The PDK used here is ASAP7 with modified .lib files: the timing, capacitance and power values were changed, while the .lef, .gds and wire RC files are unchanged. All results below are for the modified .lib, and differ from what the original PDK gives.

### src/rtl/pow8_sequencer_if.sv
// Operand/handshake bundle between the exponentiation front end and pow8_sequencer.
// The abort line exists only when POW8_ABORT_EN is defined.
interface pow8_sequencer_if #(
  parameter int EXP_W = 8
);
  logic             start_i;
  logic [7:0]       base_i;
  logic [EXP_W-1:0] exp_i;
`ifdef POW8_ABORT_EN
  logic             abort_i;
`endif
  logic             busy_o;
  logic             done_o;
  logic [7:0]       result_o;
  logic             ovf_o;

`ifdef POW8_ABORT_EN
  modport master (output start_i, base_i, exp_i, abort_i,
                  input  busy_o, done_o, result_o, ovf_o);
  modport slave  (input  start_i, base_i, exp_i, abort_i,
                  output busy_o, done_o, result_o, ovf_o);
`else
  modport master (output start_i, base_i, exp_i,
                  input  busy_o, done_o, result_o, ovf_o);
  modport slave  (input  start_i, base_i, exp_i,
                  output busy_o, done_o, result_o, ovf_o);
`endif
endinterface

### src/rtl/pow8_sequencer.sv
// Square-and-multiply base^exp mod 256 on one shared 8x8 Wallace multiplier, with exact overflow flag.
// Optional feature macro: POW8_ABORT_EN (adds abort of an in-flight operation).

module pow8_wallace8 (
  input  logic [7:0]  a_i,
  input  logic [7:0]  b_i,
  output logic [15:0] product_o
);
  logic [15:0] pp [8];
  logic [15:0] s1a, c1a, s1b, c1b;
  logic [15:0] s2a, c2a, s2b, c2b;
  logic [15:0] s3, c3, s4, c4;

  function automatic logic [15:0] csaSum(input logic [15:0] x, input logic [15:0] y,
                                         input logic [15:0] z);
    return x ^ y ^ z;
  endfunction

  function automatic logic [15:0] csaCarry(input logic [15:0] x, input logic [15:0] y,
                                           input logic [15:0] z);
    return ((x & y) | (x & z) | (y & z)) << 1;
  endfunction

  always_comb begin
    for (int i = 0; i < 8; i++) begin
      pp[i] = b_i[i] ? (16'(a_i) << i) : 16'h0000;
    end
  end

  // Carry-save reduction 8 -> 6 -> 4 -> 3 -> 2 rows, then one carry-propagate add.
  assign s1a = csaSum(pp[0], pp[1], pp[2]);
  assign c1a = csaCarry(pp[0], pp[1], pp[2]);
  assign s1b = csaSum(pp[3], pp[4], pp[5]);
  assign c1b = csaCarry(pp[3], pp[4], pp[5]);

  assign s2a = csaSum(s1a, c1a, s1b);
  assign c2a = csaCarry(s1a, c1a, s1b);
  assign s2b = csaSum(c1b, pp[6], pp[7]);
  assign c2b = csaCarry(c1b, pp[6], pp[7]);

  assign s3  = csaSum(s2a, c2a, s2b);
  assign c3  = csaCarry(s2a, c2a, s2b);

  assign s4  = csaSum(s3, c3, c2b);
  assign c4  = csaCarry(s3, c3, c2b);

  assign product_o = s4 + c4;
endmodule

module pow8_sequencer #(
  parameter int EXP_W = 8
) (
  input  logic            clk,
  input  logic            rst_n,
  pow8_sequencer_if.slave bus
);
  localparam int IDX_W = (EXP_W > 1) ? $clog2(EXP_W) : 1;
  localparam logic [IDX_W-1:0] IDX_LAST = IDX_W'(EXP_W - 1);

  typedef enum logic [1:0] {
    S_IDLE,
    S_SQ,
    S_MUL,
    S_DONE
  } state_e;

  state_e           state_q, state_d;
  logic [7:0]       acc_q, acc_d;
  logic [7:0]       base_q, base_d;
  logic [EXP_W-1:0] exp_q, exp_d;
  logic [IDX_W-1:0] idx_q, idx_d;
  logic             ovfAcc_q, ovfAcc_d;
  logic [7:0]       result_q, result_d;
  logic             ovf_q, ovf_d;

  logic [7:0]       mulB;
  logic [15:0]      product;
  logic             prodHigh;

  // The multiplier squares acc in SQ and multiplies by the latched base in MUL.
  assign mulB = (state_q == S_MUL) ? base_q : acc_q;

  pow8_wallace8 uMul (
    .a_i      (acc_q),
    .b_i      (mulB),
    .product_o(product)
  );

  assign prodHigh = |product[15:8];

  always_comb begin
    state_d  = state_q;
    acc_d    = acc_q;
    base_d   = base_q;
    exp_d    = exp_q;
    idx_d    = idx_q;
    ovfAcc_d = ovfAcc_q;
    result_d = result_q;
    ovf_d    = ovf_q;

    case (state_q)
      S_IDLE: begin
        if (bus.start_i) begin
          base_d   = bus.base_i;
          exp_d    = bus.exp_i;
          acc_d    = 8'd1;
          ovfAcc_d = 1'b0;
          idx_d    = IDX_LAST;
          state_d  = S_SQ;
        end
      end
      S_SQ: begin
        acc_d    = product[7:0];
        ovfAcc_d = ovfAcc_q | prodHigh;
        if (exp_q[idx_q]) begin
          state_d = S_MUL;
        end else if (idx_q == '0) begin
          state_d = S_DONE;
        end else begin
          idx_d = idx_q - 1'b1;
        end
      end
      S_MUL: begin
        acc_d    = product[7:0];
        ovfAcc_d = ovfAcc_q | prodHigh;
        if (idx_q == '0) begin
          state_d = S_DONE;
        end else begin
          idx_d   = idx_q - 1'b1;
          state_d = S_SQ;
        end
      end
      S_DONE: begin
        state_d = S_IDLE;
      end
      default: begin
        state_d = S_IDLE;
      end
    endcase

`ifdef POW8_ABORT_EN
    if (bus.abort_i && ((state_q == S_SQ) || (state_q == S_MUL))) begin
      state_d = S_IDLE;
    end
`endif

    // Result registers load only on the way into DONE, so they hold until the next pulse.
    if (state_d == S_DONE) begin
      result_d = acc_d;
      ovf_d    = ovfAcc_d;
    end
  end

  always_ff @(posedge clk or negedge rst_n) begin
    if (!rst_n) begin
      state_q  <= S_IDLE;
      acc_q    <= 8'd1;
      base_q   <= 8'd0;
      exp_q    <= '0;
      idx_q    <= '0;
      ovfAcc_q <= 1'b0;
      result_q <= 8'h00;
      ovf_q    <= 1'b0;
    end else begin
      state_q  <= state_d;
      acc_q    <= acc_d;
      base_q   <= base_d;
      exp_q    <= exp_d;
      idx_q    <= idx_d;
      ovfAcc_q <= ovfAcc_d;
      result_q <= result_d;
      ovf_q    <= ovf_d;
    end
  end

  assign bus.busy_o   = (state_q != S_IDLE);
  assign bus.done_o   = (state_q == S_DONE);
  assign bus.result_o = result_q;
  assign bus.ovf_o    = ovf_q;
endmodule
### src/flat_wrapper.sv
// flat-port wrapper written by rule: the top's interface ports become plain ports
module pow8_sequencer_flat 
#(
  parameter int EXP_W = 8
)
  (clk, rst_n, bus_start_i, bus_base_i, bus_exp_i, bus_busy_o, bus_done_o, bus_result_o, bus_ovf_o);
  pow8_sequencer_if #(.EXP_W(EXP_W)) bus_i ();
  input  logic clk;
  input  logic rst_n;
  input wire logic [$bits(bus_i.start_i)-1:0] bus_start_i;
  input wire logic [$bits(bus_i.base_i)-1:0] bus_base_i;
  input wire logic [$bits(bus_i.exp_i)-1:0] bus_exp_i;
  output wire logic [$bits(bus_i.busy_o)-1:0] bus_busy_o;
  output wire logic [$bits(bus_i.done_o)-1:0] bus_done_o;
  output wire logic [$bits(bus_i.result_o)-1:0] bus_result_o;
  output wire logic [$bits(bus_i.ovf_o)-1:0] bus_ovf_o;
  assign bus_i.start_i = bus_start_i;
  assign bus_i.base_i = bus_base_i;
  assign bus_i.exp_i = bus_exp_i;
  assign bus_busy_o = bus_i.busy_o;
  assign bus_done_o = bus_i.done_o;
  assign bus_result_o = bus_i.result_o;
  assign bus_ovf_o = bus_i.ovf_o;
  pow8_sequencer #(.EXP_W(EXP_W)) u_core (.clk(clk), .rst_n(rst_n), .bus(bus_i));
endmodule
### config.mk
export PLATFORM = asap7
export DESIGN_NAME = pow8_sequencer_flat
export DESIGN_NICKNAME = d
export VERILOG_FILES = /design/src/rtl/pow8_sequencer_if.sv /design/src/rtl/pow8_sequencer.sv /design/src/flat_wrapper.sv
export SDC_FILE = /design/constraint.sdc
export NUM_CORES = 1
export LEC_CHECK = 0
export BC_NLDM_LIB_FILES = /design/modified/asap7sc7p5t_AO_RVT_FF_nldm_211120.lib /design/modified/asap7sc7p5t_INVBUF_RVT_FF_nldm_220122.lib /design/modified/asap7sc7p5t_OA_RVT_FF_nldm_211120.lib /design/modified/asap7sc7p5t_SIMPLE_RVT_FF_nldm_211120.lib /design/modified/asap7sc7p5t_SEQ_RVT_FF_nldm_220123.lib
export BUFFER_PORTS_ARGS = -buffer_cell BUFx2_ASAP7_75t_R
export CAP_MARGIN = 20
export CORE_MARGIN = 1
export CORE_UTILIZATION = 66
export CORNER = BC
export CTS_CLUSTER_SIZE = 8
export DETAILED_ROUTE_END_ITERATION = 16
export HOLD_SLACK_MARGIN = 10.0
export PLACE_DENSITY = 0.88
export SETUP_SLACK_MARGIN = 20.0
export SLEW_MARGIN = 20
export SYNTH_ARGS = -nofsm -noshare
export SYNTH_HDL_FRONTEND = slang
export SYNTH_SLANG_ARGS = --single-unit
### constraint.sdc
# times in ps, capacitances in fF
create_clock -name clk -period 1460 [get_ports clk]
set_clock_uncertainty 20 [all_clocks]
set_input_delay 219 -clock clk [delete_from_list [all_inputs] [get_ports clk]]
set_output_delay 219 -clock clk [all_outputs]
set_load 1 [all_outputs]
### asap7_excerpts/config.mk
# Some lines of asap7/config.mk
# The design's config.mk overrides what is set with ?=.
export DONT_USE_CELLS          = *x1p*_ASAP7* *xp*_ASAP7*
export DONT_USE_CELLS          += SDF* ICG*
export IO_PLACER_H             ?= M4
export IO_PLACER_V             ?= M5
export PLACE_DENSITY ?= 0.60
export MIN_ROUTING_LAYER       ?= M2
export MIN_CLK_ROUTING_LAYER   ?= M4
export MAX_ROUTING_LAYER       ?= M7
### asap7_excerpts/tech.lef
# Some lines of asap7/lef/asap7_tech_1x_201209.lef
LAYER M2
  TYPE ROUTING ;
  DIRECTION HORIZONTAL ;
  WIDTH 0.018 ;
  PITCH 0.045 0.036 ;
END M2
LAYER M3
  TYPE ROUTING ;
  DIRECTION VERTICAL ;
  PITCH 0.036 ;
  WIDTH 0.018 ;
END M3
LAYER M4
  TYPE ROUTING ;
  DIRECTION HORIZONTAL ;
  PITCH 0.048 ;
  WIDTH 0.024 ;
END M4
LAYER M5
  TYPE ROUTING ;
  DIRECTION VERTICAL ;
  PITCH 0.048 ;
  WIDTH 0.024 ;
END M5
LAYER M6
  TYPE ROUTING ;
  DIRECTION HORIZONTAL ;
  PITCH 0.064 ;
  WIDTH 0.032 ;
END M6
LAYER M7
  TYPE ROUTING ;
  DIRECTION VERTICAL ;
  PITCH 0.064 ;
  WIDTH 0.032 ;
  TYPE ROUTING ;
  DIRECTION VERTICAL ;
END M7
# Some lines of asap7/lef/asap7sc7p5t_28_R_1x_220121a.lef
SITE asap7sc7p5t
  CLASS CORE ;
  SIZE 0.054 BY 0.270 ;
END asap7sc7p5t
### asap7_excerpts/setRC.tcl
# Some lines of asap7/setRC.tcl
# kohm/um and fF/um, for estimates until the routed wires are extracted.
set_layer_rc -layer M2 -resistance 4.62311E-02 -capacitance 1.84542E-01
set_layer_rc -layer M3 -resistance 3.63251E-02 -capacitance 1.53955E-01
set_layer_rc -layer M4 -resistance 2.03083E-02 -capacitance 1.89434E-01
set_layer_rc -layer M5 -resistance 1.93005E-02 -capacitance 1.71593E-01
set_layer_rc -layer M6 -resistance 1.18619E-02 -capacitance 1.76146E-01
set_layer_rc -layer M7 -resistance 1.25311E-02 -capacitance 1.47030E-01
set_wire_rc -signal -resistance 3.23151E-02 -capacitance 1.73323E-01
set_wire_rc -clock -resistance 5.13971E-02 -capacitance 1.44549E-01
### asap7_excerpts/modified/cells.lib
/* modified .lib (not the original values) */
/* An excerpt, not the whole library; the values are the modified ones that the flow read. Cells:
   for some kinds of gate, the type with the most instances after synthesis (run 1). Some cells of
   the worst setup path after synthesis (run 1) are included. Some of that path's arcs have their
   delay table, with only the index points near the path's slews and loads. Of an arc's conditions,
   only those that set its delay on the path are kept. Further tables are examples, with their first
   few index points only. All files have the units and conditions of the first. Everything else is
   left out. */
/* /design/modified/asap7sc7p5t_AO_RVT_FF_nldm_211120.lib (modified) */
library (asap7sc7p5t_AO_RVT_FF_nldm_211120) {
  delay_model : table_lookup;
  capacitive_load_unit (1,ff);
  leakage_power_unit : "1pW";
  time_unit : "1ps";
  voltage_unit : "1V";
  nom_voltage : 0.77;
  lu_table_template (delay_template_7x7_x1) {
    variable_1 : input_net_transition;
    variable_2 : total_output_net_capacitance;
  }
  cell (AO21x1_ASAP7_75t_R) {
    area : 0.08748;
    leakage_power () {
      value : 147.627;
    }
    pin (Y) {
      direction : output;
      function : "(A1 * A2) + (B)";
      max_capacitance : 46.08;
    }
    pin (A1) {
      direction : input;
      capacitance : 0.520807;
    }
    pin (A2) {
      direction : input;
      capacitance : 0.532705;
    }
    pin (B) {
      direction : input;
      capacitance : 0.532949;
    }
  }
  cell (AOI211x1_ASAP7_75t_R) {
    area : 0.17496;
    pin (Y) {
      direction : output;
      function : "(!A1 * !B * !C) + (!A2 * !B * !C)";
      max_capacitance : 46.08;
      timing () {
        related_pin : "B";
        timing_sense : negative_unate;
        timing_type : combinational;
        when : "(!A1 * A2 * !C)";
        cell_rise (delay_template_7x7_x1) {
          index_1 ("10, 20");
          index_2 ("0.72, 1.44");
          values ( \
            "14.889, 18.882", \
            "17.5486, 22.0366" \
          );
        }
      }
    }
    pin (A1) {
      direction : input;
      capacitance : 0.769247;
    }
    pin (A2) {
      direction : input;
      capacitance : 0.83748;
    }
    pin (B) {
      direction : input;
      capacitance : 0.819061;
    }
    pin (C) {
      direction : input;
      capacitance : 0.890131;
    }
  }
}
/* /design/modified/asap7sc7p5t_INVBUF_RVT_FF_nldm_220122.lib (modified) */
library (asap7sc7p5t_INVBUF_RVT_FF_nldm_211120) {
  lu_table_template (delay_template_7x7_x1) {
    variable_1 : input_net_transition;
    variable_2 : total_output_net_capacitance;
  }
  cell (BUFx2_ASAP7_75t_R) {
    area : 0.0729;
    leakage_power () {
      value : 108.723;
    }
    pin (Y) {
      direction : output;
      function : "A";
      max_capacitance : 92.16;
      timing () {
        related_pin : "A";
        timing_sense : positive_unate;
        timing_type : combinational;
        cell_fall (delay_template_7x7_x1) {
          index_1 ("10, 20");
          index_2 ("2.88, 5.76, 11.52");
          values ( \
            "15.3481, 18.7179, 24.8944", \
            "18.1377, 21.5098, 27.6487" \
          );
        }
      }
    }
    pin (A) {
      direction : input;
      capacitance : 0.525108;
    }
  }
  cell (INVx1_ASAP7_75t_R) {
    area : 0.04374;
    leakage_power () {
      value : 78.9312;
    }
    pin (Y) {
      direction : output;
      function : "!A";
      max_capacitance : 46.08;
      timing () {
        related_pin : "A";
        timing_sense : negative_unate;
        timing_type : combinational;
        cell_rise (delay_template_7x7_x1) {
          index_1 ("10, 20, 40");
          index_2 ("0.72, 1.44, 2.88, 5.76");
          values ( \
            "7.34051, 9.73738, 13.9729, 22.4085", \
            "9.64184, 12.8256, 17.8425, 26.2825", \
            "12.8567, 17.0787, 23.7992, 33.9755" \
          );
        }
      }
    }
    pin (A) {
      direction : input;
      capacitance : 0.622182;
    }
  }
}
/* /design/modified/asap7sc7p5t_OA_RVT_FF_nldm_211120.lib (modified) */
library (asap7sc7p5t_OA_RVT_FF_nldm_211120) {
  lu_table_template (delay_template_7x7_x1) {
    variable_1 : input_net_transition;
    variable_2 : total_output_net_capacitance;
  }
  cell (OA211x2_ASAP7_75t_R) {
    area : 0.11664;
    pin (Y) {
      direction : output;
      function : "(A1 * B * C) + (A2 * B * C)";
      max_capacitance : 92.16;
      timing () {
        related_pin : "C";
        timing_sense : positive_unate;
        timing_type : combinational;
        when : "(A1 * !A2 * B)";
        cell_rise (delay_template_7x7_x1) {
          index_1 ("5, 10");
          index_2 ("1.44, 2.88, 5.76");
          values ( \
            "30.0734, 34.3667, 41.4862", \
            "31.2381, 35.5307, 42.6501" \
          );
        }
      }
    }
    pin (A1) {
      direction : input;
      capacitance : 0.551989;
    }
    pin (A2) {
      direction : input;
      capacitance : 0.581827;
    }
    pin (B) {
      direction : input;
      capacitance : 0.445757;
    }
    pin (C) {
      direction : input;
      capacitance : 0.456206;
    }
  }
  cell (OA21x2_ASAP7_75t_R) {
    area : 0.10206;
    leakage_power () {
      value : 236.786;
    }
    pin (Y) {
      direction : output;
      function : "(A1 * B) + (A2 * B)";
      max_capacitance : 92.16;
    }
    pin (A1) {
      direction : input;
      capacitance : 0.630724;
    }
    pin (A2) {
      direction : input;
      capacitance : 0.66146;
    }
    pin (B) {
      direction : input;
      capacitance : 0.649047;
    }
  }
}
/* /design/modified/asap7sc7p5t_SIMPLE_RVT_FF_nldm_211120.lib (modified) */
library (asap7sc7p5t_SIMPLE_RVT_FF_nldm_250407) {
  lu_table_template (delay_template_7x7) {
    variable_1 : input_net_transition;
    variable_2 : total_output_net_capacitance;
  }
  power_lut_template (power_template_7x7) {
    variable_1 : input_transition_time;
    variable_2 : total_output_net_capacitance;
  }
  cell (AND2x2_ASAP7_75t_R) {
    area : 0.08748;
    cell_leakage_power : 196.487;
    leakage_power () {
      value : 196.487;
    }
    pin (Y) {
      direction : output;
      function : "(A * B)";
      max_capacitance : 92.16;
    }
    pin (A) {
      direction : input;
      capacitance : 0.548561;
    }
    pin (B) {
      direction : input;
      capacitance : 0.559701;
    }
  }
  cell (AND3x1_ASAP7_75t_R) {
    area : 0.08748;
    pin (Y) {
      direction : output;
      function : "(A * B * C)";
      max_capacitance : 46.08;
      timing () {
        related_pin : "B";
        timing_sense : positive_unate;
        timing_type : combinational;
        cell_rise (delay_template_7x7) {
          index_1 ("5, 10, 20");
          index_2 ("0.72, 1.44, 2.88");
          values ( \
            "20.127, 23.2524, 28.5911", \
            "21.2623, 24.3787, 29.7227", \
            "23.4952, 26.6288, 31.9836" \
          );
        }
      }
    }
    pin (A) {
      direction : input;
      capacitance : 0.633722;
    }
    pin (B) {
      direction : input;
      capacitance : 0.594074;
    }
    pin (C) {
      direction : input;
      capacitance : 0.626054;
    }
  }
  cell (FAx1_ASAP7_75t_R) {
    area : 0.20412;
    cell_leakage_power : 296.677;
    leakage_power () {
      value : 296.677;
    }
    pin (CON) {
      direction : output;
      function : "(!A * !B) + (!A * !CI) + (!B * !CI)";
      max_capacitance : 46.08;
      internal_power () {
        related_pin : "CI";
        rise_power (power_template_7x7) {
          index_1 ("5, 10, 20");
          index_2 ("0.72, 1.44");
          values ( \
            "0.456675, 0.45982", \
            "0.449954, 0.454886", \
            "0.43938, 0.446573" \
          );
        }
      }
    }
    pin (SN) {
      direction : output;
      function : "(A * B * !CI) + (A * !B * CI) + (!A * B * CI) + (!A * !B * !CI)";
      max_capacitance : 46.08;
      timing () {
        related_pin : "CON";
        timing_sense : negative_unate;
        timing_type : combinational_rise;
        when : "(!A * !B * CI)";
        cell_rise (delay_template_7x7) {
          index_1 ("40, 80, 160");
          index_2 ("1.44, 2.88");
          values ( \
            "27.3699, 36.6718", \
            "35.9258, 48.429", \
            "47.6852, 64.2535" \
          );
        }
      }
    }
    pin (A) {
      direction : input;
      capacitance : 1.94112;
    }
    pin (B) {
      direction : input;
      capacitance : 2.12988;
    }
    pin (CI) {
      direction : input;
      capacitance : 1.56873;
    }
  }
  cell (NAND2x1_ASAP7_75t_R) {
    area : 0.08748;
    cell_leakage_power : 141.664;
    leakage_power () {
      value : 141.664;
    }
    pin (Y) {
      direction : output;
      function : "(!A) + (!B)";
      max_capacitance : 46.08;
      timing () {
        related_pin : "A";
        timing_sense : negative_unate;
        timing_type : combinational;
        cell_rise (delay_template_7x7) {
          index_1 ("5, 10, 20");
          index_2 ("0.72, 1.44");
          values ( \
            "7.98759, 10.0499", \
            "9.6758, 11.7504", \
            "12.6631, 15.1316" \
          );
        }
      }
    }
    pin (A) {
      direction : input;
      capacitance : 1.12214;
    }
    pin (B) {
      direction : input;
      capacitance : 1.12377;
    }
  }
  cell (NOR2x1_ASAP7_75t_R) {
    area : 0.08748;
    cell_leakage_power : 61.011;
    leakage_power () {
      value : 61.011;
    }
    pin (Y) {
      direction : output;
      function : "(!A * !B)";
      max_capacitance : 46.08;
      timing () {
        related_pin : "B";
        timing_sense : negative_unate;
        timing_type : combinational;
        cell_fall (delay_template_7x7) {
          index_1 ("20, 40");
          index_2 ("0.72, 1.44, 2.88");
          values ( \
            "12.863, 16.6827, 22.791", \
            "16.2297, 21.1947, 29.2108" \
          );
        }
      }
      internal_power () {
        related_pin : "B";
        rise_power (power_template_7x7) {
          index_1 ("5, 10, 20");
          index_2 ("0.72, 1.44, 2.88");
          values ( \
            "0.425427, 0.435259, 0.443166", \
            "0.414496, 0.42265, 0.433394", \
            "0.412565, 0.416702, 0.423554" \
          );
        }
      }
    }
    pin (A) {
      direction : input;
      capacitance : 1.18749;
    }
    pin (B) {
      direction : input;
      capacitance : 1.20357;
    }
  }
  cell (OR2x2_ASAP7_75t_R) {
    area : 0.08748;
    cell_leakage_power : 223.21;
    leakage_power () {
      value : 223.21;
    }
    pin (Y) {
      direction : output;
      function : "(A) + (B)";
      max_capacitance : 92.16;
    }
    pin (A) {
      direction : input;
      capacitance : 0.430589;
    }
    pin (B) {
      direction : input;
      capacitance : 0.429032;
    }
  }
  cell (OR4x1_ASAP7_75t_R) {
    area : 0.10206;
    pin (Y) {
      direction : output;
      function : "(A) + (B) + (C) + (D)";
      max_capacitance : 46.08;
      timing () {
        related_pin : "D";
        timing_sense : positive_unate;
        timing_type : combinational;
        cell_rise (delay_template_7x7) {
          index_1 ("10, 20, 40");
          index_2 ("0.72, 1.44, 2.88, 5.76");
          values ( \
            "10.9757, 12.8337, 16.2649, 22.8945", \
            "13.1359, 14.9969, 18.4362, 25.0665", \
            "15.981, 17.8501, 21.2941, 27.9627" \
          );
        }
      }
    }
    pin (A) {
      direction : input;
      capacitance : 0.492698;
    }
    pin (B) {
      direction : input;
      capacitance : 0.460234;
    }
    pin (C) {
      direction : input;
      capacitance : 0.459251;
    }
    pin (D) {
      direction : input;
      capacitance : 0.472832;
    }
  }
  cell (TIEHIx1_ASAP7_75t_R) {
    area : 0.04374;
    cell_leakage_power : 1.87672;
    leakage_power () {
      value : 1.87672;
    }
    pin (H) {
      direction : output;
      function : "1";
    }
  }
  cell (XNOR2x2_ASAP7_75t_R) {
    area : 0.16038;
    cell_leakage_power : 271.682;
    leakage_power () {
      value : 271.682;
    }
    pin (Y) {
      direction : output;
      function : "(A * B) + (!A * !B)";
      max_capacitance : 92.16;
      timing () {
        related_pin : "A";
        timing_sense : non_unate;
        timing_type : combinational;
        cell_rise (delay_template_7x7) {
          index_1 ("5, 10");
          index_2 ("1.44, 2.88");
          values ( \
            "17.625, 19.5523", \
            "18.6071, 20.539" \
          );
        }
      }
    }
    pin (A) {
      direction : input;
      capacitance : 0.85497;
    }
    pin (B) {
      direction : input;
      capacitance : 0.801329;
    }
  }
}
/* /design/modified/asap7sc7p5t_SEQ_RVT_FF_nldm_220123.lib (modified) */
library (asap7sc7p5t_SEQ_RVT_FF_nldm_220123) {
  lu_table_template (delay_template_7x7) {
    variable_1 : input_net_transition;
    variable_2 : total_output_net_capacitance;
  }
  power_lut_template (passive_power_template_7x1) {
    variable_1 : input_transition_time;
  }
  cell (DFFASRHQNx1_ASAP7_75t_R) {
    area : 0.37908;
    leakage_power () {
      value : 310.794;
    }
    pin (QN) {
      direction : output;
      function : "IQN";
      max_capacitance : 46.08;
      timing () {
        related_pin : "CLK";
        timing_sense : non_unate;
        timing_type : rising_edge;
        cell_fall (delay_template_7x7) {
          index_1 ("5, 10");
          index_2 ("0.72, 1.44");
          values ( \
            "40.9051, 45.2936", \
            "42.6212, 47.0152" \
          );
        }
      }
    }
    pin (CLK) {
      direction : input;
      capacitance : 0.382396;
      internal_power () {
        when : "(!D * !RESETN * !SETN * !QN)";
        rise_power (passive_power_template_7x1) {
          index_1 ("5, 10");
          values ( \
            "0.183975, 0.181313" \
          );
        }
      }
    }
    pin (D) {
      direction : input;
      capacitance : 0.473806;
    }
    pin (RESETN) {
      direction : input;
      capacitance : 0.610211;
    }
    pin (SETN) {
      direction : input;
      capacitance : 0.88499;
    }
    ff (IQN,IQNN) {
      clear : "!SETN";
      clocked_on : "CLK";
      next_state : "!D";
      preset : "!RESETN";
    }
  }
}
The following results are with the modified .lib, not the original.
## After elaboration in Yosys (flattened, before gate mapping)

Cells that the tools add are included.

| word-level totals | value |
|---|---|
| flip-flop bits (word level) | 39 |
| output and inout port bits | 11 |

| operators by class | value |
|---|---|
| add/subtract/negate cells | 2 |
| magnitude comparators | 1 |
| equality and inequality tests | 6 |
| mux-type cells | 24 |
| bitwise logic cells | 43 |
| reduce and logical (&&, ||, !) cells | 8 |

Operator list:

| operator | number |
|---|---|
| $or A15 B15 Y15 | 4 |
| $and A14 B15 Y15 | 3 |
| $and A15 B15 Y15 | 3 |
| $or A14 B15 Y15 | 2 |
| $xor A14 B15 Y15 | 2 |
| $and A11 B13 Y13 | 2 |
| $or A13 B13 Y13 | 2 |
| $mux W8 | 3 |
| $add A16 B16 Y16 | 1 |
| $pmux W8 S2 | 1 |
| $xor A15 B16 Y16 | 1 |
| $xor A16 B16 Y16 | 1 |
| $and A13 B15 Y15 | 1 |
| $mux W15 | 1 |
| $and A13 B14 Y14 | 1 |
| $and A14 B14 Y14 | 1 |
| $mux W14 | 1 |
| $xor A13 B14 Y14 | 1 |
| $xor A14 B14 Y14 | 1 |
| $and A10 B13 Y13 | 1 |
| $and A12 B13 Y13 | 1 |
| $mux W13 | 1 |
| $or A11 B13 Y13 | 1 |
| $or A12 B13 Y13 | 1 |
| 38 further kinds | 47 |

## Logic depth before layout (Yosys ltp)

Gate-level depths: netlist (run 1).

| depth | value |
|---|---|
| depth in word-level cells | 19 |
| gate-level depth with buffers | 25 |
| mapped depth without buffers | 21 |

## Modules after synthesis

A second synthesis (run 1) with hierarchy kept.

| unflattened totals | value |
|---|---|
| cells, all modules | 501 |
| area, all modules | 62.432 sq um |

Modules (own cells, without submodules):

| module | instances | cells each | area each (sq um) | sequential area each (sq um) |
|---|---|---|---|---|
| pow8_sequencer | 1 | 242 | 33.811 | 14.784 |
| pow8_wallace8 | 1 | 259 | 28.621 | 0.000 |

## Worst setup path after synthesis (run 1)

No wires, ideal clock.

| timing path | value |
|---|---|
| kind | reg-to-reg |
| from | reg u_core.state_q[1] |
| to | reg u_core.ovf_q (netlist: u_core.bus.ovf_o) |
| setup time | 16.8 ps |
| arrival | 678.6 ps |
| required time | 1,423.2 ps |
| path slack | 744.6 ps |
| cell stages (with the launch flop) | 23 |
| path buffers | 4 |
| clock period less this slack | 715.4 ps |
| cell sequence | DFFASRHQNx1 -> BUFx2 -> INVx1 -> BUFx2 -> AND3x1 -> AO21x1 -> BUFx2 -> NOR2x1 -> FAx1 -> INVx1 -> FAx1 -> INVx1 -> FAx1 -> FAx1 -> BUFx12f -> OA211x2 -> AOI211x1 -> OA21x2 -> OA21x2 -> OA211x2 -> AOI211x1 -> OR4x1 -> OA31x2 |

| on the way | value |
|---|---|
| cells in the longest elaborated chain, start to end | 19 |
| elaborated cells between the ends (all ways) | 65 |
| those cells by class | 1 x add/sub; 4 x eq/ne; 14 x mux; 43 x bitwise; 3 x reduce/logical |

RTL lines:

| what | line | text |
|---|---|---|
| start: declaration | pow8_sequencer.sv:67 | `state_e state_q, state_d;` |
| start signal: assignment | pow8_sequencer.sv:165 | `state_q <= state_d;` |
| $eq A2 B2 Y1 | pow8_sequencer.sv:81, pow8_sequencer.sv:101 |  |
| $mux W8 | pow8_sequencer.sv:81 | `assign mulB = (state_q == S_MUL) ? base_q : acc_q;` |
| $mux W8, or another cell as far along | pow8_sequencer.sv:26 | `pp[i] = b_i[i] ? (16'(a_i) << i) : 16'h0000;` |
| $and A8 B9 Y9 or $and A8 B10 Y10 (tied branches) | pow8_sequencer.sv:21 | `return ((x & y) \| (x & z) \| (y & z)) << 1;` |
| $or A9 B10 Y10 | pow8_sequencer.sv:21 |  |
| $or A10 B10 Y10 | pow8_sequencer.sv:21 |  |
| $and A10 B11 Y11 | pow8_sequencer.sv:21 |  |
| $or A11 B13 Y13 | pow8_sequencer.sv:21 |  |
| (+2 left out) | - |  |
| $or A14 B15 Y15 | pow8_sequencer.sv:21 |  |
| $or A15 B15 Y15 | pow8_sequencer.sv:21 |  |
| $and A15 B15 Y15 | pow8_sequencer.sv:21 |  |
| $or A15 B15 Y15 (2 in series) | pow8_sequencer.sv:21 |  |
| $add A16 B16 Y16 | pow8_sequencer.sv:47 | `assign product_o = s4 + c4;` |
| $reduce_or A8 Y1 | pow8_sequencer.sv:89 | `assign prodHigh = \|product[15:8];` |
| $or A1 B1 Y1 | pow8_sequencer.sv:114, pow8_sequencer.sv:125 |  |
| $pmux W1 S2 | pow8_sequencer.sv:101 | `case (state_q)` |
| end signal: assignment | pow8_sequencer.sv:172 | `ovf_q <= ovf_d;` |
| end: declaration | pow8_sequencer.sv:74 | `logic ovf_q, ovf_d;` |

Several ways; a longest one is shown, not always the timed one.
A chain may end at the register's enable or synchronous reset.

## Final worst setup path (run 1)

Ends and elaborated chain as after synthesis.

## Cells and area after synthesis (run 1), for the excerpt's cell types

Cells by type:

| cell type | number | total area (sq um) |
|---|---|---|
| INVx1 | 65 | 2.843 |
| NOR2x1 | 52 | 4.549 |
| BUFx2 | 45 | 3.280 |
| DFFASRHQNx1 | 39 | 14.784 |
| AO21x1 | 37 | 3.237 |
| FAx1 | 36 | 7.348 |
| OR2x2 | 33 | 2.887 |
| NAND2x1 | 28 | 2.449 |
| XNOR2x2 | 22 | 3.528 |
| OA21x2 | 20 | 2.041 |
| AND2x2 | 11 | 0.962 |
| AND3x1 | 10 | 0.875 |
| OA211x2 | 7 | 0.816 |
| OR4x1 | 4 | 0.408 |
| AOI211x1 | 3 | 0.525 |
| TIEHIx1 | 1 | 0.044 |
| other types (20) | 55 | 7.130 |
| all cells | 468 | 57.708 |

## Worst setup path after synthesis (run 1), arc by arc

No wires, ideal clock.

| launch | value |
|---|---|
| kind | reg-to-reg |
| clock arrival at the launching flip-flop | 0.0 ps |

Arc by arc:

| cell type | timing arc | edge in and out | input transition (ps) | load (fF) | cell delay (ps) | output arrival (ps) |
|---|---|---|---|---|---|---|
| DFFASRHQNx1 | CLK -> QN | rise -> fall | 0.0 | 0.52 | 38.0 | 38.0 |
| BUFx2 | A -> Y | fall -> fall | 14.7 | 6.69 | 21.0 | 59.0 |
| INVx1 | A -> Y | fall -> rise | 17.4 | 1.55 | 12.4 | 71.4 |
| BUFx2 | A -> Y | rise -> rise | 15.4 | 6.50 | 20.7 | 92.1 |
| AND3x1 | B -> Y | rise -> rise | 19.8 | 1.73 | 27.7 | 119.7 |
| AO21x1 | B -> Y | rise -> rise | 18.2 | 0.53 | 18.4 | 138.2 |
| BUFx2 | A -> Y | rise -> rise | 10.4 | 8.12 | 21.4 | 159.6 |
| NOR2x1 | B -> Y | rise -> fall | 23.9 | 2.13 | 20.7 | 180.3 |
| FAx1 | B -> CON | fall -> rise | 27.8 | 0.62 | 27.0 | 207.3 |
| FAx1 | CON -> SN | rise -> fall | 36.6 | 0.62 | 16.7 | 223.9 |
| INVx1 | A -> Y | fall -> rise | 27.6 | 1.94 | 16.4 | 240.3 |
| FAx1 | A -> SN | rise -> fall | 20.4 | 0.62 | 38.2 | 278.5 |
| INVx1 | A -> Y | fall -> rise | 33.8 | 1.94 | 17.9 | 296.4 |
| FAx1 | A -> SN | rise -> rise | 22.1 | 2.13 | 59.9 | 356.3 |
| FAx1 | B -> CON | rise -> fall | 64.0 | 3.11 | 49.0 | 405.3 |
| FAx1 | CON -> SN | fall -> rise | 62.7 | 2.37 | 39.4 | 444.7 |
| BUFx12f | A -> Y | rise -> rise | 72.1 | 5.41 | 20.1 | 464.8 |
| OA211x2 | C -> Y | rise -> rise | 7.8 | 0.82 | 28.9 | 493.7 |
| AOI211x1 | A2 -> Y | rise -> fall | 15.1 | 1.29 | 24.0 | 517.7 |
| OA21x2 | A1 -> Y | fall -> fall | 32.6 | 1.99 | 34.9 | 552.6 |
| OA21x2 | A2 -> Y | fall -> fall | 14.9 | 2.66 | 32.5 | 585.1 |
| OA211x2 | A1 -> Y | fall -> fall | 16.6 | 0.82 | 35.2 | 620.2 |
| AOI211x1 | B -> Y | fall -> rise | 14.4 | 0.46 | 14.6 | 634.8 |
| OR4x1 | D -> Y | rise -> rise | 22.6 | 1.52 | 15.6 | 650.4 |
| OA31x2 | A2 -> Y | rise -> rise | 10.2 | 0.47 | 28.3 | 678.6 |

| at the end point | value |
|---|---|
| arrival | 678.6 ps |
| required time | 1,423.2 ps |
| path slack | 744.6 ps |

The following results are with the modified .lib, not the original.
==> results.md, run 1 <==
- Post-DRT Antenna Nets: 0
- Total number of H-tree levels: 2
- Die width: 11.35 um
- Wire per inst: between 1.5 and 2 um
- CTS Hold Bufs: 0
- Ys flop type: DFFASRHQNx1
- Post-route clock period utilization: around three fifths
- Global-route wire length before repair: 1583 um
- Hold/Removal Path Class: reg2reg
- Yosys reg bits: 39
- Maximum root-to-sink buffer count: 2
- Routed Wire Length: 925 um
- # clock sinks: 39
- Status: completed
- Synth async-reset ratio: 100.0%
- Setup bufs post-CTS: 0
- Post-Syn Area: 57.71 um^2
- CP startpoint kind: flip-flop
- Post-CTS Resized: 0
- M2 WL: around 300 um
- Reg clk slew, reported paths: between 20 and 25 ps
- Number of diodes: 0
- Netlist cell types: 36
- Hpwl dp: 772.9 um
- Vias: 3654
- Crit path cell chain: INVx1, NAND2x1, AO21x1, NOR2x1, FAx1, INVx1, FAx1, INVx1, FAx1, FAx1, OA211x2, AOI211x1, OA21x2, OA21x2, OA211x2, AOI211x1, OR4x1, OA31x2
- Number of global-route vias before repair: 3580
- Dominant cell type by area after synthesis: DFFASRHQNx1
- Initial DRC count: 100
- Slew HR: 39.34%
- Top cells by area, synth: DFFASRHQNx1 26%, FAx1 13%, NOR2x1 7.9%, XNOR2x2 6.1%, BUFx2 5.7%
- Worst Setup Path Type: reg2reg
- RD Place Congestion: 0.5998
- IO Pins: 30
- Nets: approximately 550
- Most instantiated library cell after synthesis: INVx1
- Least-Margin Pin Slew: 194.1 ps
- Reg2Reg Setup Slack: 567 ps
- Die span in y: around 11 um
- Final Critical Period: approximately 890 ps
- Core area: between 80 and 90 um^2
- Max-Cap Viols: 0
- Final Max Slew Viols: 0
- Crit-path max FO: 11
- CTS tree: done
- CTS buffer count: 5
- Unrepaired setup endpoints after global routing: no
- Final Hold Vio Count: 0
- CP delay by family, top: compound AO/OA/AOI/OAI gates
- Drt first pass iters: 4
- Detail-routed via count per cell: 6.467
- Share of layout cells above drive strength 1: 31.59%
- Gr ovfl total: 0
- Syn Area/Cell: 0.1233 um^2
- Fin Setup TNS: 0 ps
- Commonest cells in the netlist: 65 x INVx1, 52 x NOR2x1, 45 x BUFx2
- GRT Total Usage: under 10%
- Maximum clock frequency: ~1100 MHz
- Yosys top cell area share: between 20% and 30%
- Syn Inst Count: 468
- Worst-skew pair later-pin latency: 34 ps
- Row count: 34
- Slowest stage delay, CP: approximately 140 ps
- Largest net degree at the start of global routing: 40
- Slowest stage cell on the critical path: FAx1
- Root Driver: BUFx2
- Worst path bufs/invs: 3
- Critical Path End Type: flip-flop
- Area grow syn2layout: 5.078%
- Port bufs: 29
- Critical Path AT: 903 ps
- DR WL M4: between 80 and 90 um
- Endpoints failing setup: 0
- Initial core utilization: 67.68%
- M3 Routed Length: 516 um
- # DRC: 0
- Die area: 128.8 um^2
- Sequential element share of the synthesized area: 25.62%
- Worst path required time: 1470 ps
- Crit path top cell by count: FAx1
- Ys Warns: 1
[kinds of logic after synthesis]
family / synth area share, %
fa+ha+maj: 14.33
simple gates: 24.41
buf+inv: 11.22
other cells: 0.07580
compound gates: 15.74
flops: 25.62
xor+xnor: 8.615
[layer usage]
metal  GRT usage [%]  vias to the layer above  share of wire [%]
M7                 0                        -                  0
M6                 0                        0                  0
M5             1.732                        0                1.5
M4             2.634                       17                9.6
M3             21.24                      196                 56
M2             20.73                     2049                 33
M1                 -                     1392                  -
[tightest hold or removal path, stage by stage (launching register included)]
cell	delay [ps]
DFFASRHQNx1	50
NAND2x1	8
OA21x2	17
[per-stage QoR]
| step | cell area, um^2 | worst slack (ps) | std cells | util (%) | hold WS [ps] |
|---|---|---|---|---|---|
| floorplan | 59.37 | 744.6 | 506 | - | 35.67 |
| global placement | 59.92 | 590.2 | 557 | 70.28 | 37.47 |
| detailed placement | 59.92 | 569.3 | 557 | 70.28 | 37.90 |
| CTS | 60.64 | 568.3 | 565 | 71.12 | 38.50 |
| global route | 60.64 | 537.9 | 565 | 71.12 | 39.59 |
| finish | 60.64 | 567.4 | 565 | 71.12 | 38.80 |
[placed cells by master, fill, tap and decap left out, drive strengths merged, types with 9 or more instances in the layout]
| cell | n |
|---|---|
| AO21 | 38 |
| XOR2 | 9 |
| BUF | 35 |
| FA | 36 |
| NAND2 | 28 |
| NOR2 | 52 |
| AND2 | 11 |
| OR2 | 35 |
| OA21 | 20 |
| DFFASRHQN | 39 |
| OR3 | 14 |
| TIEHI | 39 |
| INV | 68 |
| AND3 | 10 |
| XNOR2 | 22 |
[flip-flops by register name, indices dropped and copies added (netlist names)]
register             count
u_core.acc_q             8
u_core.idx_q             3
u_core.state_q           2
u_core.base_q            8
u_core.exp_q             8
u_core.bus.result_o      8
u_core.ovfAcc_q          1
u_core.bus.ovf_o         1
[final cells by class]
cell class | instances | area (um^2)
clock inverter | 2 | 0.1750
multi-input combinational | 316 | 36.41
sequential | 39 | 14.78
timing repair buffer | 29 | 2.114
tap | 68 | 1.983
clock buffer | 6 | 0.5395
inverter | 66 | 2.931
tie | 39 | 1.706
fill | 459 | 24.63
[final timing paths]
| path | endpoint | from | cells after the start |
|---|---|---|---|
| worst min-delay path | u_core.bus.result_o[7] | u_core.bus.result_o[7] | 2 |
| worst max-delay path | u_core.bus.ovf_o | u_core.state_q[1] | 18 |
| worst min register to register | u_core.bus.result_o[7] | u_core.bus.result_o[7] | 2 |
| worst max register to register | u_core.bus.ovf_o | u_core.state_q[1] | 18 |
| min in group asynchronous | u_core.exp_q[1] | rst_n | 1 |
| max in group asynchronous | u_core.acc_q[0] | rst_n | 1 |
Power of run 1 is left out: the tool's default activity adds up to more than one toggle a clock period on the data nets, which glitch-free logic cannot reach.
==> inputs of run 2 (changes only) <==
CORE_UTILIZATION = 62   (was 66)
PLACE_DENSITY = 0.83   (was 0.88)
clock period = 852 ps   (was 1460 ps; I/O delays follow)
The following results are with the modified .lib, not the original.
==> run 2 against run 1 <==
Net effect:
- routed wire length increased by 5.8%
- fmax increased by 20%
- sequential share of layout area decreased by 0.43 points
- clock-buffer cell count unchanged
- hold slack got worse by 0.29 ps
- first-iteration DRC count decreased by 23%
- cell area increased by 1.8%
- cell count increased by 2.5%
- largest cell class unchanged
- non-clock buffer count increased by 12
- worst setup slack got worse by 460 ps
- die area increased by 5.3%
- highest routed layer unchanged
- global-route usage decreased by 0.37 points
- critical path type unchanged
==> results.md, run 2 (synthesized netlist as in run 1, its figures left out) <==
- GRT Total Usage: 9.193%
- Vias: around 3800
- Critical Path AT: 740 ps
- Routed Wire Length: 979 um
- Max-Cap Viols: 0
- Global-route wire length before repair: 1650 um
- Number of diodes: 0
- Register area: 14.78 um^2
- Fin cells: 579
- Placed cell areas: 60.86 um^2
- Drt first pass iters: 3
- Largest net degree at the start of global routing: 40
- Area grow syn2layout: 6.973%
- Wire per inst: between 1.5 and 2 um
- Hpwl dp: 820.4 um
- Die width: 11.65 um
- Worst path required time: between 800 and 900 ps
- # clock sinks: 39
- CTS buffer count: 5
- Unrepaired setup endpoints after global routing: no
- Maximum root-to-sink buffer count: 2
- Final Max Slew Viols: 0
- Initial core utilization: roughly 64%
- Die area: 135.7 um^2
- Port bufs: 29
- CP startpoint kind: flip-flop
- Number of global-route vias before repair: 3695
- Row count: 35
- Die span in y: 11.65 um
- Worst-skew pair later-pin latency: 34 ps
- Fillers: 520
- IO Pins: 30
- Root Driver: BUFx2
- Post-route cell area: 61.73 um^2
- Status: completed
- Initial DRC count: 77
- Final Hold Vio Count: 0
- Post-place setup slack: 21.03 ps
- Endpoints failing setup: 0
- Worst Setup Path Type: reg2reg
- CTS Hold Bufs: 0
- Share of layout cells above drive strength 1: 33.20%
- Reg clk slew, reported paths: 22 ps
- Slew HR: 40.00%
- Core area: 90.83 um^2
- Maximum clock frequency: 1349 MHz
- Commonest cells after routing, fill and taps aside: 65 x INVx1, 52 x NOR2x1, 39 x DFFASRHQNx1, 39 x TIEHIx1, 37 x AO21x1
- Crit-path max FO: 11
- Post-DRT Antenna Nets: 0
- Area occupied by multi-input gates: 36.41 um^2
- Post-route setup slack: 110.8 ps
- CTS tree: done
- Post-Place Cells: 569
- Post-CTS Resized: 0
- Hold/Removal Path Class: reg2reg
- Most common cell after layout, fill and taps aside: INVx1
- Nets: 563
- Total number of H-tree levels: 2
- Fin Setup TNS: 0 ps
- Least-Margin Pin Slew: 192.0 ps
- Detail-routed via count per cell: 6.544
- Critical Path End Type: flip-flop
- Post-route clock period utilization: ~87%
- Gr ovfl total: 0
- # DRC: 0
- Final Critical Period: about 740 ps
- RD Place Congestion: approximately 0.65
[run 2: cell types whose count changed in the layout (fill, tap and decap cells not counted), sizes merged]
cell,previous run,this run
BUF,35,47
[run 2: per-stage QoR]
step                      hold slack [ps]  util [%]
after global placement              37.38     67.00
after floorplan                     35.67         -
final                               38.50     67.96
after detailed placement            37.96     67.00
after CTS                           38.53     67.77
after global routing                40.74     67.96
[run 2: path summary, 6_finish.rpt]
check / start / endpoint / slack [ps] / depth (start not counted)
min in group asynchronous: rst_n / u_core.exp_q[7] / 78 / 1
min reg2reg: u_core.exp_q[4] / u_core.exp_q[4] / 39 / 2
max: u_core.state_q[1] / u_core.bus.ovf_o / 111 / 17
max reg2reg: u_core.state_q[1] / u_core.bus.ovf_o / 111 / 17
min: u_core.exp_q[4] / u_core.exp_q[4] / 39 / 2
max in group asynchronous: rst_n / u_core.acc_q[0] / 688 / 1
[run 2: what timing repair did]
item / CTS / global route
endpoints found under the setup margin: 2 / 2
setup buffers: 0 / 2
pin swaps: 1 / 1
[run 2: layer usage]
metal	global-route usage (%)	vias up	share of wire [%]	routed length [um]
M7	0	-	0	0
M6	0	0	0	0
M5	1.500	0	1.6	16
M4	2.247	16	9.6	94
M3	20.70	214	56	553
M2	19.91	2141	32	314
M1	-	1418	-	-
[run 2: critical path: stages, from the launching register on]
cell and delay, ps:
DFFASRHQNx1 51, INVx1 29, NAND2x1 35, AO21x1 50
OR2x2 22, FAx1 63, FAx1 45, FAx1 73
FAx1 101, XOR2x2 38, AND3x1 25, AOI22x1 14
OA21x2 28, OA21x2 33, OA211x2 36, AOI211x1 15
OR4x1 16, OA31x2 30
[run 2: cell type report]
class | instances | share of cell area [%]
clock buffers | 6 | 0.8739
clock inverters | 2 | 0.2598
inverters | 66 | 4.747
multi-input cells | 316 | 58.98
flip-flops and latches | 39 | 23.95
well taps | 70 | 3.307
tie cells | 39 | 2.763
repair buffers | 41 | 5.125
Power of run 2 is left out for the same reason.
